<file path="config.mk">
export PLATFORM = ihp-sg13g2
export DESIGN_NAME = mux8way_arbiter
export DESIGN_NICKNAME = d
export VERILOG_FILES = /design/src/rtl/mux8way_arbiter.sv
export SDC_FILE = /design/constraint.sdc
export NUM_CORES = 1
export LEC_CHECK = 0
export BUFFER_PORTS_ARGS = -buffer_cell sg13g2_buf_2
export CORE_MARGIN = 17
export CORE_UTILIZATION = 43
export CTS_CLUSTER_DIAMETER = 30
export CTS_CLUSTER_SIZE = 8
export DETAILED_ROUTE_END_ITERATION = 16
export PLACE_DENSITY = 0.85
export SYNTH_ARGS = -nofsm -noshare
export SYNTH_HDL_FRONTEND = slang
export SYNTH_SLANG_ARGS = --single-unit
export TNS_END_PERCENT = 1
</file>
<file path="constraint.sdc">
create_clock -name clk -period 1.2 [get_ports clk]
set_input_delay 0.12 -clock clk [delete_from_list [all_inputs] [get_ports clk]]
set_output_delay 0.12 -clock clk [all_outputs]
set_load 0.01 [all_outputs]
</file>
<file path="src/rtl/mux8way_arbiter.sv">
// mux8way_arbiter: 8-source arbiter feeding a single registered output slot.
// Build option: define MUX8WAY_ARBITER_RR_EN for round-robin arbitration;
// when it is undefined the lowest requesting index always wins.
module mux8way_arbiter (
  input  logic        clk,
  input  logic        reset,
  input  logic [7:0]  req,
  input  logic [15:0] a,
  input  logic [15:0] b,
  input  logic [15:0] c,
  input  logic [15:0] d,
  input  logic [15:0] e,
  input  logic [15:0] f,
  input  logic [15:0] g,
  input  logic [15:0] h,
  output logic [7:0]  ack,
  output logic [15:0] out,
  output logic [2:0]  sel,
  output logic        valid,
  input  logic        ready
);

  localparam int unsigned N_SRC  = 8;
  localparam int unsigned IDX_W  = 3;
  localparam int unsigned DATA_W = 16;

  typedef enum logic {EMPTY = 1'b0, FULL = 1'b1} slot_state_t;

  slot_state_t        state;
  logic               slot_free;
  logic               found;
  logic               grant;
  logic [IDX_W-1:0]   win;
  logic [DATA_W-1:0]  win_data;

`ifdef MUX8WAY_ARBITER_RR_EN
  logic [IDX_W-1:0]   ptr;
  logic [IDX_W-1:0]   scan_idx;

  // Round-robin winner: first requester at or after ptr, wrapping mod 8.
  always_comb begin
    found    = 1'b0;
    win      = '0;
    scan_idx = '0;
    for (int k = 0; k < N_SRC; k++) begin
      scan_idx = ptr + IDX_W'(k);
      if (!found && req[scan_idx]) begin
        found = 1'b1;
        win   = scan_idx;
      end
    end
  end
`else
  // Fixed priority winner: lowest requesting index.
  always_comb begin
    found = 1'b0;
    win   = '0;
    for (int k = 0; k < N_SRC; k++) begin
      if (!found && req[k]) begin
        found = 1'b1;
        win   = IDX_W'(k);
      end
    end
  end
`endif

  assign valid = (state == FULL);

  // Slot can take a word when empty or when the current word leaves this edge.
  always_comb begin
    slot_free = !valid || ready;
    grant     = found && slot_free && !reset;
    ack       = grant ? (N_SRC'(1) << win) : '0;
  end

  // Winner data mux.
  always_comb begin
    win_data = '0;
    case (win)
      3'd0: win_data = a;
      3'd1: win_data = b;
      3'd2: win_data = c;
      3'd3: win_data = d;
      3'd4: win_data = e;
      3'd5: win_data = f;
      3'd6: win_data = g;
      3'd7: win_data = h;
      default: win_data = '0;
    endcase
  end

  // Slot state, output word/index and arbitration pointer.
  always_ff @(posedge clk) begin
    if (reset) begin
      state <= EMPTY;
      out   <= '0;
      sel   <= '0;
`ifdef MUX8WAY_ARBITER_RR_EN
      ptr   <= '0;
`endif
    end else if (grant) begin
      state <= FULL;
      out   <= win_data;
      sel   <= win;
`ifdef MUX8WAY_ARBITER_RR_EN
      ptr   <= win + IDX_W'(1);
`endif
    end else if (valid && ready) begin
      state <= EMPTY;
    end
  end

endmodule

</file>
Word-level counts from Yosys, hierarchy flattened. Cells that the tools add are included.

Equality and inequality tests: 7. Shift-type cells: 1. Mux-type cells: 19. Reductions and logical operators: 22.

Operator list (number): one-hot mux 16 bit (8 select lines) (1); 2-to-1 mux 3 bit (6); == test 3 bit, second input constant (4); 2-to-1 mux 1 bit (11); logical AND 1 bit (10); logical NOT 1 bit (9); 2-to-1 mux 8 bit (1); left shift 1 x 3 -> 8 bit, first input constant (1); == test 3 x 2 -> 1 bit, second input constant (2); == test 3 x 1 -> 1 bit, second input constant (1); logical NOT 3 bit (1); nonzero test 2 bit (1); logical OR 1 bit (1).

Bits in registers: 20. Bits of input ports: 139. Output and inout port bits: 28. Logic and storage cells: 52.

Logic depth before layout (Yosys ltp). Gate-level depths: netlist of the first run.

Depth in word-level cells: 25. Mapped depth: 8. Depth with buffers taken out: 5.

Worst setup path after synthesis of the first run. No wires, ideal clock.

Kind: input to register. From: input port req[6]. To: register out[0]. Setup time: 0.138 ns. Data arrival time: 0.842 ns. Required time: 1.062 ns. Setup slack: 0.220 ns. Stages: 8. Buffers on the path: 3. Cells stage by stage: buf_16 > nor4_2 > a221oi_1 > buf_4 > buf_8 > o21ai_1 > a221oi_1 > a221oi_1.

Word-level cells in the longest chain between the ends: 7. Elaborated cells on any way between the ends: 18. Those cells by class: eq/ne: 7; mux: 5; reduce/logical: 6.

RTL lines: start, declared (line 7) `input logic [7:0] req,`; logical AND 1 bit * (line 59) `if (!found && req[k]) begin`; 2-to-1 mux 1 bit (line 59); logical NOT 1 bit (line 59); logical AND 1 bit (line 59); 2-to-1 mux 3 bit / 2-to-1 mux 1 bit (equally long branches) (line 59); == test 3 bit, or another cell as far along (line 79) `case (win)`; one-hot mux 16 bit (8 select lines) / logical AND 1 bit (equally long branches) (line 79, 72); end signal, assigned (line 103) `out <= win_data;`; end, declared (line 17) `output logic [15:0] out,`.

Every way passes the cells marked *; elsewhere a longest branch is shown, timed or not. A chain may end at the register's enable or synchronous reset.

Final worst setup path of the first run.
From: register state (netlist: valid). To: register out[0].

Word-level cells in the longest chain between the ends: 4.

RTL lines: start, declared (line 29) `slot_state_t state;`; start signal, assigned (line 95) `state <= EMPTY;`; start signal, assigned (line 102) `state <= FULL;`; start signal, assigned (line 109) `state <= EMPTY;`; logical NOT 1 bit (line 71) `slot_free = !valid || ready;`; logical OR 1 bit (line 71); logical AND 1 bit (2 in series) (line 72) `grant = found && slot_free && !reset;`.

No other way between the ends.

==> results of run 1 <==
timing repair:
| action | in CTS | in global routing |
|---|---|---|
| resized for setup | 1 | 4 |
| endpoints found under the hold margin | 0 | 0 |
| endpoints found under the setup margin | 1 | 5 |
stage by stage:
| step | setup slack (ps) | instance area, µm² |
|---|---|---|
| floorplan | 220.0 | 3571 |
| global placement | 72.93 | 5031 |
| detailed placement | 22.77 | 5031 |
| CTS | 9.322 | 5108 |
| global route | 30.39 | 5138 |
| finish | 114.4 | 5138 |
Yosys cell counts:
cell | instances | area share
nor4_1 | 2 | 0.0063
nand3b_1 | 1 | 0.0037
nand2b_1 | 2 | 0.0053
nand2_1 | 3 | 0.0063
and3_1 | 2 | 0.0074
a221oi_1 | 49 | 0.21
dfrbpq_1 | 20 | 0.29
nor3_1 | 18 | 0.048
a22oi_1 | 17 | 0.054
nor2_1 | 19 | 0.040
buf_4 | 4 | 0.017
and2_1 | 18 | 0.048
nand2_2 | 2 | 0.0063
o21ai_1 | 36 | 0.095
nor2b_2 | 2 | 0.0074
buf_2 | 3 | 0.0079
buf_16 | 2 | 0.026
buf_8 | 4 | 0.027
buf_1 | 13 | 0.027
nor4_2 | 3 | 0.019
nor2b_1 | 2 | 0.0053
a21oi_1 | 3 | 0.0079
inv_1 | 25 | 0.040
tiehi | 1 | 0.0021
power breakdown:
| group | switching, µW | internal [µW] |
|---|---|---|
| Clock | 148 | 153 |
| Sequential | 17.6 | 957 |
| Combinational | 240 | 242 |
| Total | 405 | 1350 |
worst register-to-register path, stage by stage, from the launching register on:
cell and delay [ps]:
dfrbpq_1 200, a221oi_1 200, buf_1 200, o21ai_1 80, a221oi_1 150, a221oi_1 120
worst min-delay path by stage:
stage,startpoint,endpoint,depth (start not counted)
after global placement,sel[2],sel[2],2
after global routing,reset,valid,2
after detailed placement,sel[2],sel[2],2
final,reset,valid,2
after CTS,reset,valid,2
after floorplan,sel[2],sel[2],2
logic make-up (layout without fill, tap and decap cells):
group	after synthesis	after routing
AOI/OAI and AO/OA	105	105
and+or+nand+nor	74	74
buffers and inverters	51	236
DFF	20	20
other	1	20
cells in the final DEF (no fill, tap or decap), drive strengths merged, types with 3 or more instances in the layout:
master | Yosys | layout
inv | 25 | 25
o21ai | 36 | 36
nor2 | 19 | 19
nand2 | 5 | 5
tiehi | 1 | 20
a21oi | 3 | 3
a221oi | 49 | 49
nor4 | 5 | 5
buf | 26 | 211
nor3 | 18 | 18
dfrbpq | 20 | 20
and2 | 18 | 18
a22oi | 17 | 17
nor2b | 4 | 4
state kept, by name, indices dropped and copies added (netlist names):
name,flops
valid,1
out,16
sel,3
metal layers:
layer	up-vias	share of wire	track usage
Metal1	1362	-	-
Metal2	1193	0.50	0.2621
Metal3	90	0.46	0.1733
Metal4	0	0.046	0.002163
Metal5	-	0	0
cell type report:
type	count	area, µm²
inverters	25	136.1
clock buffers	5	72.58
flip-flops and latches	20	979.8
repair buffers	206	1825
fillers	432	2582
tie cells	20	145.2
multi-input cells	179	1980
==> results.yml, run 1 <==
status:
  outcome: "completed"
synthesis:
  yosysUniqueCellTypes: 24
  ys_ff_latch: 20
  yosys_warnings: 1
  syn_inst: 251
  synth.avg_cell_area_um2: 13.68
  muxShareOfSynthArea: 0
  synth-simple-area-share: 0.2025
  synth_compound_area_frac: 0.3640
  synthesis.area_um2: 3433
  synthXorXnorAreaFrac: 0
  yosysSeqAreaShare: 0.2855
  synth_comb_area_leader: "compound AO/OA/AOI/OAI gates"
job:
  maxCapViolations: 0
setup_path:
  criticalPathCategory: "reg -> reg"
  cpPeakStageDelay_ps: 200
  cp_max_fo: 6
  r2r-end: "out[0]"
  r2r_cells: 5
  crit_top_cell: "a221oi_1"
  slowest_stage: "dfrbpq_1"
  critPathTopFamily: "compound AO/OA/AOI/OAI gates"
  startpoint: "valid"
  critPathLaunchType: "register"
  reg2reg_from: "valid"
  path_buf_inv: 1
  worst-r2r-setup-slack_ps: 110
  end_kind: "register"
  crit_required_ps: 1250
  cp-endpoint: "out[0]"
  critPathArrivalTime_ps: 1140
  crit_chain: "a221oi_1 > buf_1 > o21ai_1 > a221oi_1 > a221oi_1"
  worst-path-stages: 5
routing:
  firstDrtPassIters: 4
  wl_metal2_mm: 6.013
  viasPerCell: 5.813
  drc: 0
  wl_mm: 12.11
  drt_iter0_markers: 227
  wl_metal3_mm: 5.536
  vias: 2645
  ant_nets: 0
  wl_metal4_um: 556
  wire_per_inst_um: 26.61
sta:
  finalCriticalPeriod_ps: 1086
  finalHoldViolCount: 0
  worst_pin_slew_ps: 203.3
  drv_fanout: 0
  holdWs_ps: 112.0
  clock-skew-final_ps: 1.520
  slew_viol_final: 0
  period_share: 0.9047
  slew_headroom: 0.9189
  maxClockFrequency_mhz: 921.1
  grt_setup_unrepaired: "false"
  tns_ps: 0
  finalSetupViolCount: 0
global_route:
  antenna_found_initial: 0
  grt_overflow: 0
  grt_pass1_vias: 2817
  grt_max_degree: 9
  grtUsageTotal: 0.1065
  grt_pass1_wl_mm: 18.36
place:
  finalWeightedCongestion: 0.5829
  port-buffer-count: 166
  dp_hpwl_mm: 10.73
  dpl.cell_count: 450
floorplan:
  die_w_um: 123.4
  dieArea_um2: 15220
  coreArea_um2: 7720
  io-pin-count: 167
  num_rows: 23
  tap_cells: 0
  die_h_um: 123.4
  initial_utilization: 0.4447
layout:
  insertedDiodeCount: 0
  syn_to_final_growth_pct: 49.68
  final_cell_count_no_fill: 455
  postLayoutCoreUtil: 0.6656
  fin_nets: 596
  layout-drive-gt1-share: 0.4198
clock_network:
  clk_pin_slew_ps: 40
  cts_made_buffers: 5
  ctsHoldBuffers: 0
  clk_latency_ps: 190
  cts_root_buf: "buf_4"
  htreeDepth: 2
  cts_tree: "done"
  clockBufferDepth: 2
  cts.sinks: 20
  cts_setup_buffers: 0
worst_hold_path:
  hold_class: "in -> reg"
power_and_ir_drop:
  fin_total_pwr_uw: 1757
  p_leak_uw: 0.1895
  powerDensity_nw_per_um2: 342.0
  ir_drop_uv: 4941
Power figures use the tool's default switching activity.
==> run 2: changes to the inputs <==
- RECOVER_POWER: default -> 100
==> run 2 against run 1 <==
Against the previous run:
- worst hold slack about the same
- routed wire length decreased by 0.21%
- utilization decreased by 0.63 points
- critical endpoint is now ack[7]
==> results.yml, run 2 (same netlist as run 1, synthesis figures left out) <==
layout:
  syn_to_final_growth_pct: 48.26
  layout-drive-gt1-share: 0.3604
  insertedDiodeCount: 0
  fin_nets: 596
  largest-register: "out"
  final_cell_mix: "buf_2 (146), buf_1 (59), a221oi_1 (49)"
  layout_commonest_cell: "buf_2"
  largest_register_ffs: 16
  num-fill-cells: 442
clock_network:
  cts_made_buffers: 5
  cts_tree: "done"
  htreeDepth: 2
  clk_latency_ps: 190
  cts_root_buf: "buf_4"
  clk_pin_slew_ps: 40
  cts.sinks: 20
  clockBufferDepth: 2
  ctsHoldBuffers: 0
routing:
  firstDrtPassIters: 5
  drc: 0
  wl_mm: 12.08
  wl_metal2_mm: 6.054
  ant_nets: 0
  viasPerCell: 5.877
  wl_metal4_um: 520
  wl_metal3_mm: 5.505
  wire_per_inst_um: 26.55
  drt_iter0_markers: 272
  vias: 2674
global_route:
  antenna_found_initial: 0
  grt_overflow: 0
  grt_pass1_vias: 2817
  grt_pass1_wl_mm: 18.36
  grt_max_degree: 9
  grtUsageTotal: 0.1065
setup_path:
  criticalPathCategory: "in -> out"
  path_buf_inv: 3
  slowest_stage: "nor4_2"
  crit_chain: "buf_1 > nor4_2 > buf_1 > nand2_2 > nor4_2 > buf_2"
  crit_required_ps: 1080
  end_kind: "primary output"
  critPathArrivalTime_ps: 960
  cp_max_fo: 6
  critPathLaunchType: "primary input"
  critPathTopFamily: "simple AND/OR/NAND/NOR gates"
  cpPeakStageDelay_ps: 180
place:
  port-buffer-count: 166
  finalWeightedCongestion: 0.5829
  dp_hpwl_mm: 10.73
worst_hold_path:
  hold_class: "in -> reg"
floorplan:
  dieArea_um2: 15220
  tap_cells: 0
  die_w_um: 123.4
  die_h_um: 123.4
  initial_utilization: 0.4447
  io-pin-count: 167
  coreArea_um2: 7720
  num_rows: 23
sta:
  clock-skew-final_ps: 2.044
  finalSetupViolCount: 0
  drv_fanout: 0
  slew_viol_final: 0
  slew_headroom: 0.9195
  finalCriticalPeriod_ps: 1082
  finalHoldViolCount: 0
  tns_ps: 0
  grt_setup_unrepaired: "false"
  maxClockFrequency_mhz: 924.3
  worst_pin_slew_ps: 201.9
  period_share: 0.9016
power_and_ir_drop:
  ir_drop_uv: 4941
  p_leak_uw: 0.1890
  powerDensity_nw_per_um2: 342.8
  fin_total_pwr_uw: 1745
status:
  outcome: "completed"
job:
  maxCapViolations: 0
-- run 2: per-stage QoR --
stage / cell area (µm²) / setup WS [ps] / cells / util / hold WS, ps
finish: 5089 / 118.0 / 455 / 0.6592 / 111.7
global placement: 5031 / 72.93 / 450 / 0.6517 / 280.0
detailed placement: 5031 / 22.77 / 450 / 0.6517 / 278.9
CTS: 5108 / 9.322 / 455 / 0.6616 / 100.3
global route: 5089 / 23.93 / 455 / 0.6592 / 102.9
floorplan: 3571 / 220.0 / 270 / - / 289.8
-- run 2: cell type report --
type	count	area [µm²]	share of cell area
Inverter	25	136.1	0.02674
Clock buffer	5	72.58	0.01426
Timing Repair Buffer	206	1776	0.3490
Sequential cell	20	979.8	0.1925
Tie cell	20	145.2	0.02852
Multi-Input combinational cell	179	1980	0.3889
-- run 2: routing by layer --
metal,vias to the layer above,GRT usage,part of all wire
Metal4,0,0.002163,0.043
Metal5,-,0,0
Metal3,94,0.1733,0.46
Metal1,1362,-,-
Metal2,1218,0.2621,0.50
-- run 2: worst paths after layout --
| check | start | endpoint | slack (ps) | cells past startpoint |
|---|---|---|---|---|
| setup / recovery | req[1] | ack[7] | 120 | 6 |
| hold / removal | reset | valid | 110 | 2 |
| setup reg to reg | valid | out[0] | 120 | 5 |
| hold reg to reg | sel[2] | sel[2] | 290 | 2 |
-- run 2: worst reg2reg max path, delay by kind of cell (launching register included) --
family,cells,stage delay (ps)
AO/OA/AOI/OAI,4,550
flip-flops,1,200
buffers and inverters,1,200
-- run 2: timing repair --
item / CTS / global route
gates resized for setup: 1 / 4
pin swaps: 0 / 0
endpoints found under the setup margin: 1 / 5
setup buffers: 0 / 0
-- run 2: report_power, final --
part           internal, µW  switching (µW)
clock                   153             148
sequential              957            16.6
combinational           230             240
==> run 3: changes to the inputs <==
- CELL_PAD_IN_SITES_DETAIL_PLACEMENT: default -> 1
- CELL_PAD_IN_SITES_GLOBAL_PLACEMENT: default -> 1
- CORE_UTILIZATION: 43 -> 30
==> run 3 against run 2 <==
Against the previous run:
- cell count is 3.3% higher
- non-clock buffer count is 15 higher
- flip-flop and latch count stayed put
- critical endpoint is now ack[1]
==> results.yml, run 3 (same netlist as run 1, synthesis figures left out) <==
status:
  outcome: "completed"
floorplan:
  io-pin-count: 167
  dieArea_um2: 19870
  initial_utilization: 0.3156
  die_w_um: 141.0
  tap_cells: 0
  die_h_um: 141.0
  coreArea_um2: 10880
  num_rows: 27
layout:
  fin_nets: 611
  syn_to_final_growth_pct: 53.07
  layout_commonest_cell: "buf_2"
  postLayoutCoreUtil: 0.4832
  final_cell_count_no_fill: 470
  layout-drive-gt1-share: 0.3681
  largest_register_ffs: 16
  insertedDiodeCount: 0
  multiInputGateArea_um2: 1987
  largest-register: "out"
  final_cell_mix: "buf_2 (151), buf_1 (66), a221oi_1 (49)"
  num-fill-cells: 869
  seq_area_um2: 979.8
setup_path:
  critPathArrivalTime_ps: 980
  cp_max_fo: 5
  crit_chain: "buf_1 > nand2b_2 > nor2b_2 > buf_2 > and3_1 > buf_2"
  slowest_stage: "dfrbpq_1"
  path_buf_inv: 3
  crit_top_cell: "buf_2"
  cpPeakStageDelay_ps: 180
  crit_required_ps: 1080
  critPathTopFamily: "simple AND/OR/NAND/NOR gates"
  criticalPathCategory: "reg -> out"
  end_kind: "primary output"
  critPathLaunchType: "register"
routing:
  wire_per_inst_um: 30.30
  wl_metal4_um: 161
  firstDrtPassIters: 5
  drc: 0
  drt_iter0_markers: 124
  wl_metal2_mm: 6.918
  ant_nets: 0
  vias: 2646
  wl_mm: 14.24
  viasPerCell: 5.630
  wl_metal3_mm: 7.163
power_and_ir_drop:
  fin_total_pwr_uw: 1781
  ir_drop_uv: 4805
  powerDensity_nw_per_um2: 339.0
  p_leak_uw: 0.3260
place:
  port-buffer-count: 166
  finalWeightedCongestion: 0.5642
  dp_slack_ps: -78.45
  dp_hpwl_mm: 12.67
  dpl.cell_count: 459
global_route:
  grt_max_degree: 9
  grt_pass1_vias: 2913
  antenna_found_initial: 0
  grtUsageTotal: 0.09281
  grt_overflow: 0
  grt_pass1_wl_mm: 20.28
sta:
  slew_headroom: 0.9236
  clock-skew-final_ps: 2.378
  period_share: 0.9197
  maxClockFrequency_mhz: 906.1
  worst_pin_slew_ps: 191.5
  drv_fanout: 0
  slew_viol_final: 0
  finalHoldViolCount: 0
  fin_ws_ps: 96.41
  grt_setup_unrepaired: "false"
  finalSetupViolCount: 0
  finalCriticalPeriod_ps: 1104
clock_network:
  cts_tree: "done"
  htreeDepth: 2
  clk_pin_slew_ps: 40
  cts.sinks: 20
  cts_root_buf: "buf_4"
  cts_made_buffers: 5
  clk_latency_ps: 190
  ctsHoldBuffers: 0
  clockBufferDepth: 2
worst_hold_path:
  hold_class: "in -> reg"
job:
  maxCapViolations: 0
## run 3: changes by cell type in the layout (fill, tap and decap cells not counted)
cell / delta
buf_4: +1
nor3_1: -1
nor3_2: +1
buf_2: +5
buf_8: +2
buf_1: +7
## run 3: worst min-delay path, stage by stage
cell,delay [ps]
buf_2,60
a221oi_1,90
a221oi_1,70
## run 3: worst paths after layout
kind	startpoint	to	slack, ps	cells past startpoint
setup / recovery	valid	ack[1]	100	6
hold / removal	d[5]	out[5]	180	3
setup reg to reg	valid	out[10]	150	7
hold reg to reg	sel[2]	sel[2]	290	2
## run 3: metal layers
| layer | global-route usage | up-vias | part of all wire |
|---|---|---|---|
| Metal1 | - | 1399 | - |
| Metal4 | 0 | 0 | 0.011 |
| Metal2 | 0.2141 | 1209 | 0.49 |
| Metal3 | 0.1624 | 38 | 0.50 |
| Metal5 | 0 | - | 0 |
## run 3: layout make-up
| type | instances | share of cell area |
|---|---|---|
| Tie cell | 20 | 0.02762 |
| Multi-Input combinational cell | 179 | 0.3781 |
| Clock buffer | 5 | 0.01381 |
| Sequential cell | 20 | 0.1865 |
| Timing Repair Buffer | 221 | 0.3681 |
| Inverter | 25 | 0.02590 |
## run 3: timing repair
item / 4_1_cts / 5_1_grt
setup buffers: 3 / 3
endpoints found under the setup margin: 7 / 7
resized for setup: 4 / 4
pin swaps: 1 / 1
## run 3: through the flow
step                      setup TNS (ps)  hold WS (ps)  instance area [µm²]
after floorplan                        0         289.8                 3571
after global placement                 0         279.0                 5127
after detailed placement          -374.4         282.3                 5127
after CTS                        -0.2608         179.8                 5244
after global routing                   0         193.5                 5255
final                                  0         184.1                 5255
## run 3: report_power, final
part / total [µW] / switching [µW] / internal, µW
clock: 306 / 153 / 153
combinational: 499 / 256 / 243
sequential: 976 / 18.8 / 957
total: 1780 / 428 / 1350
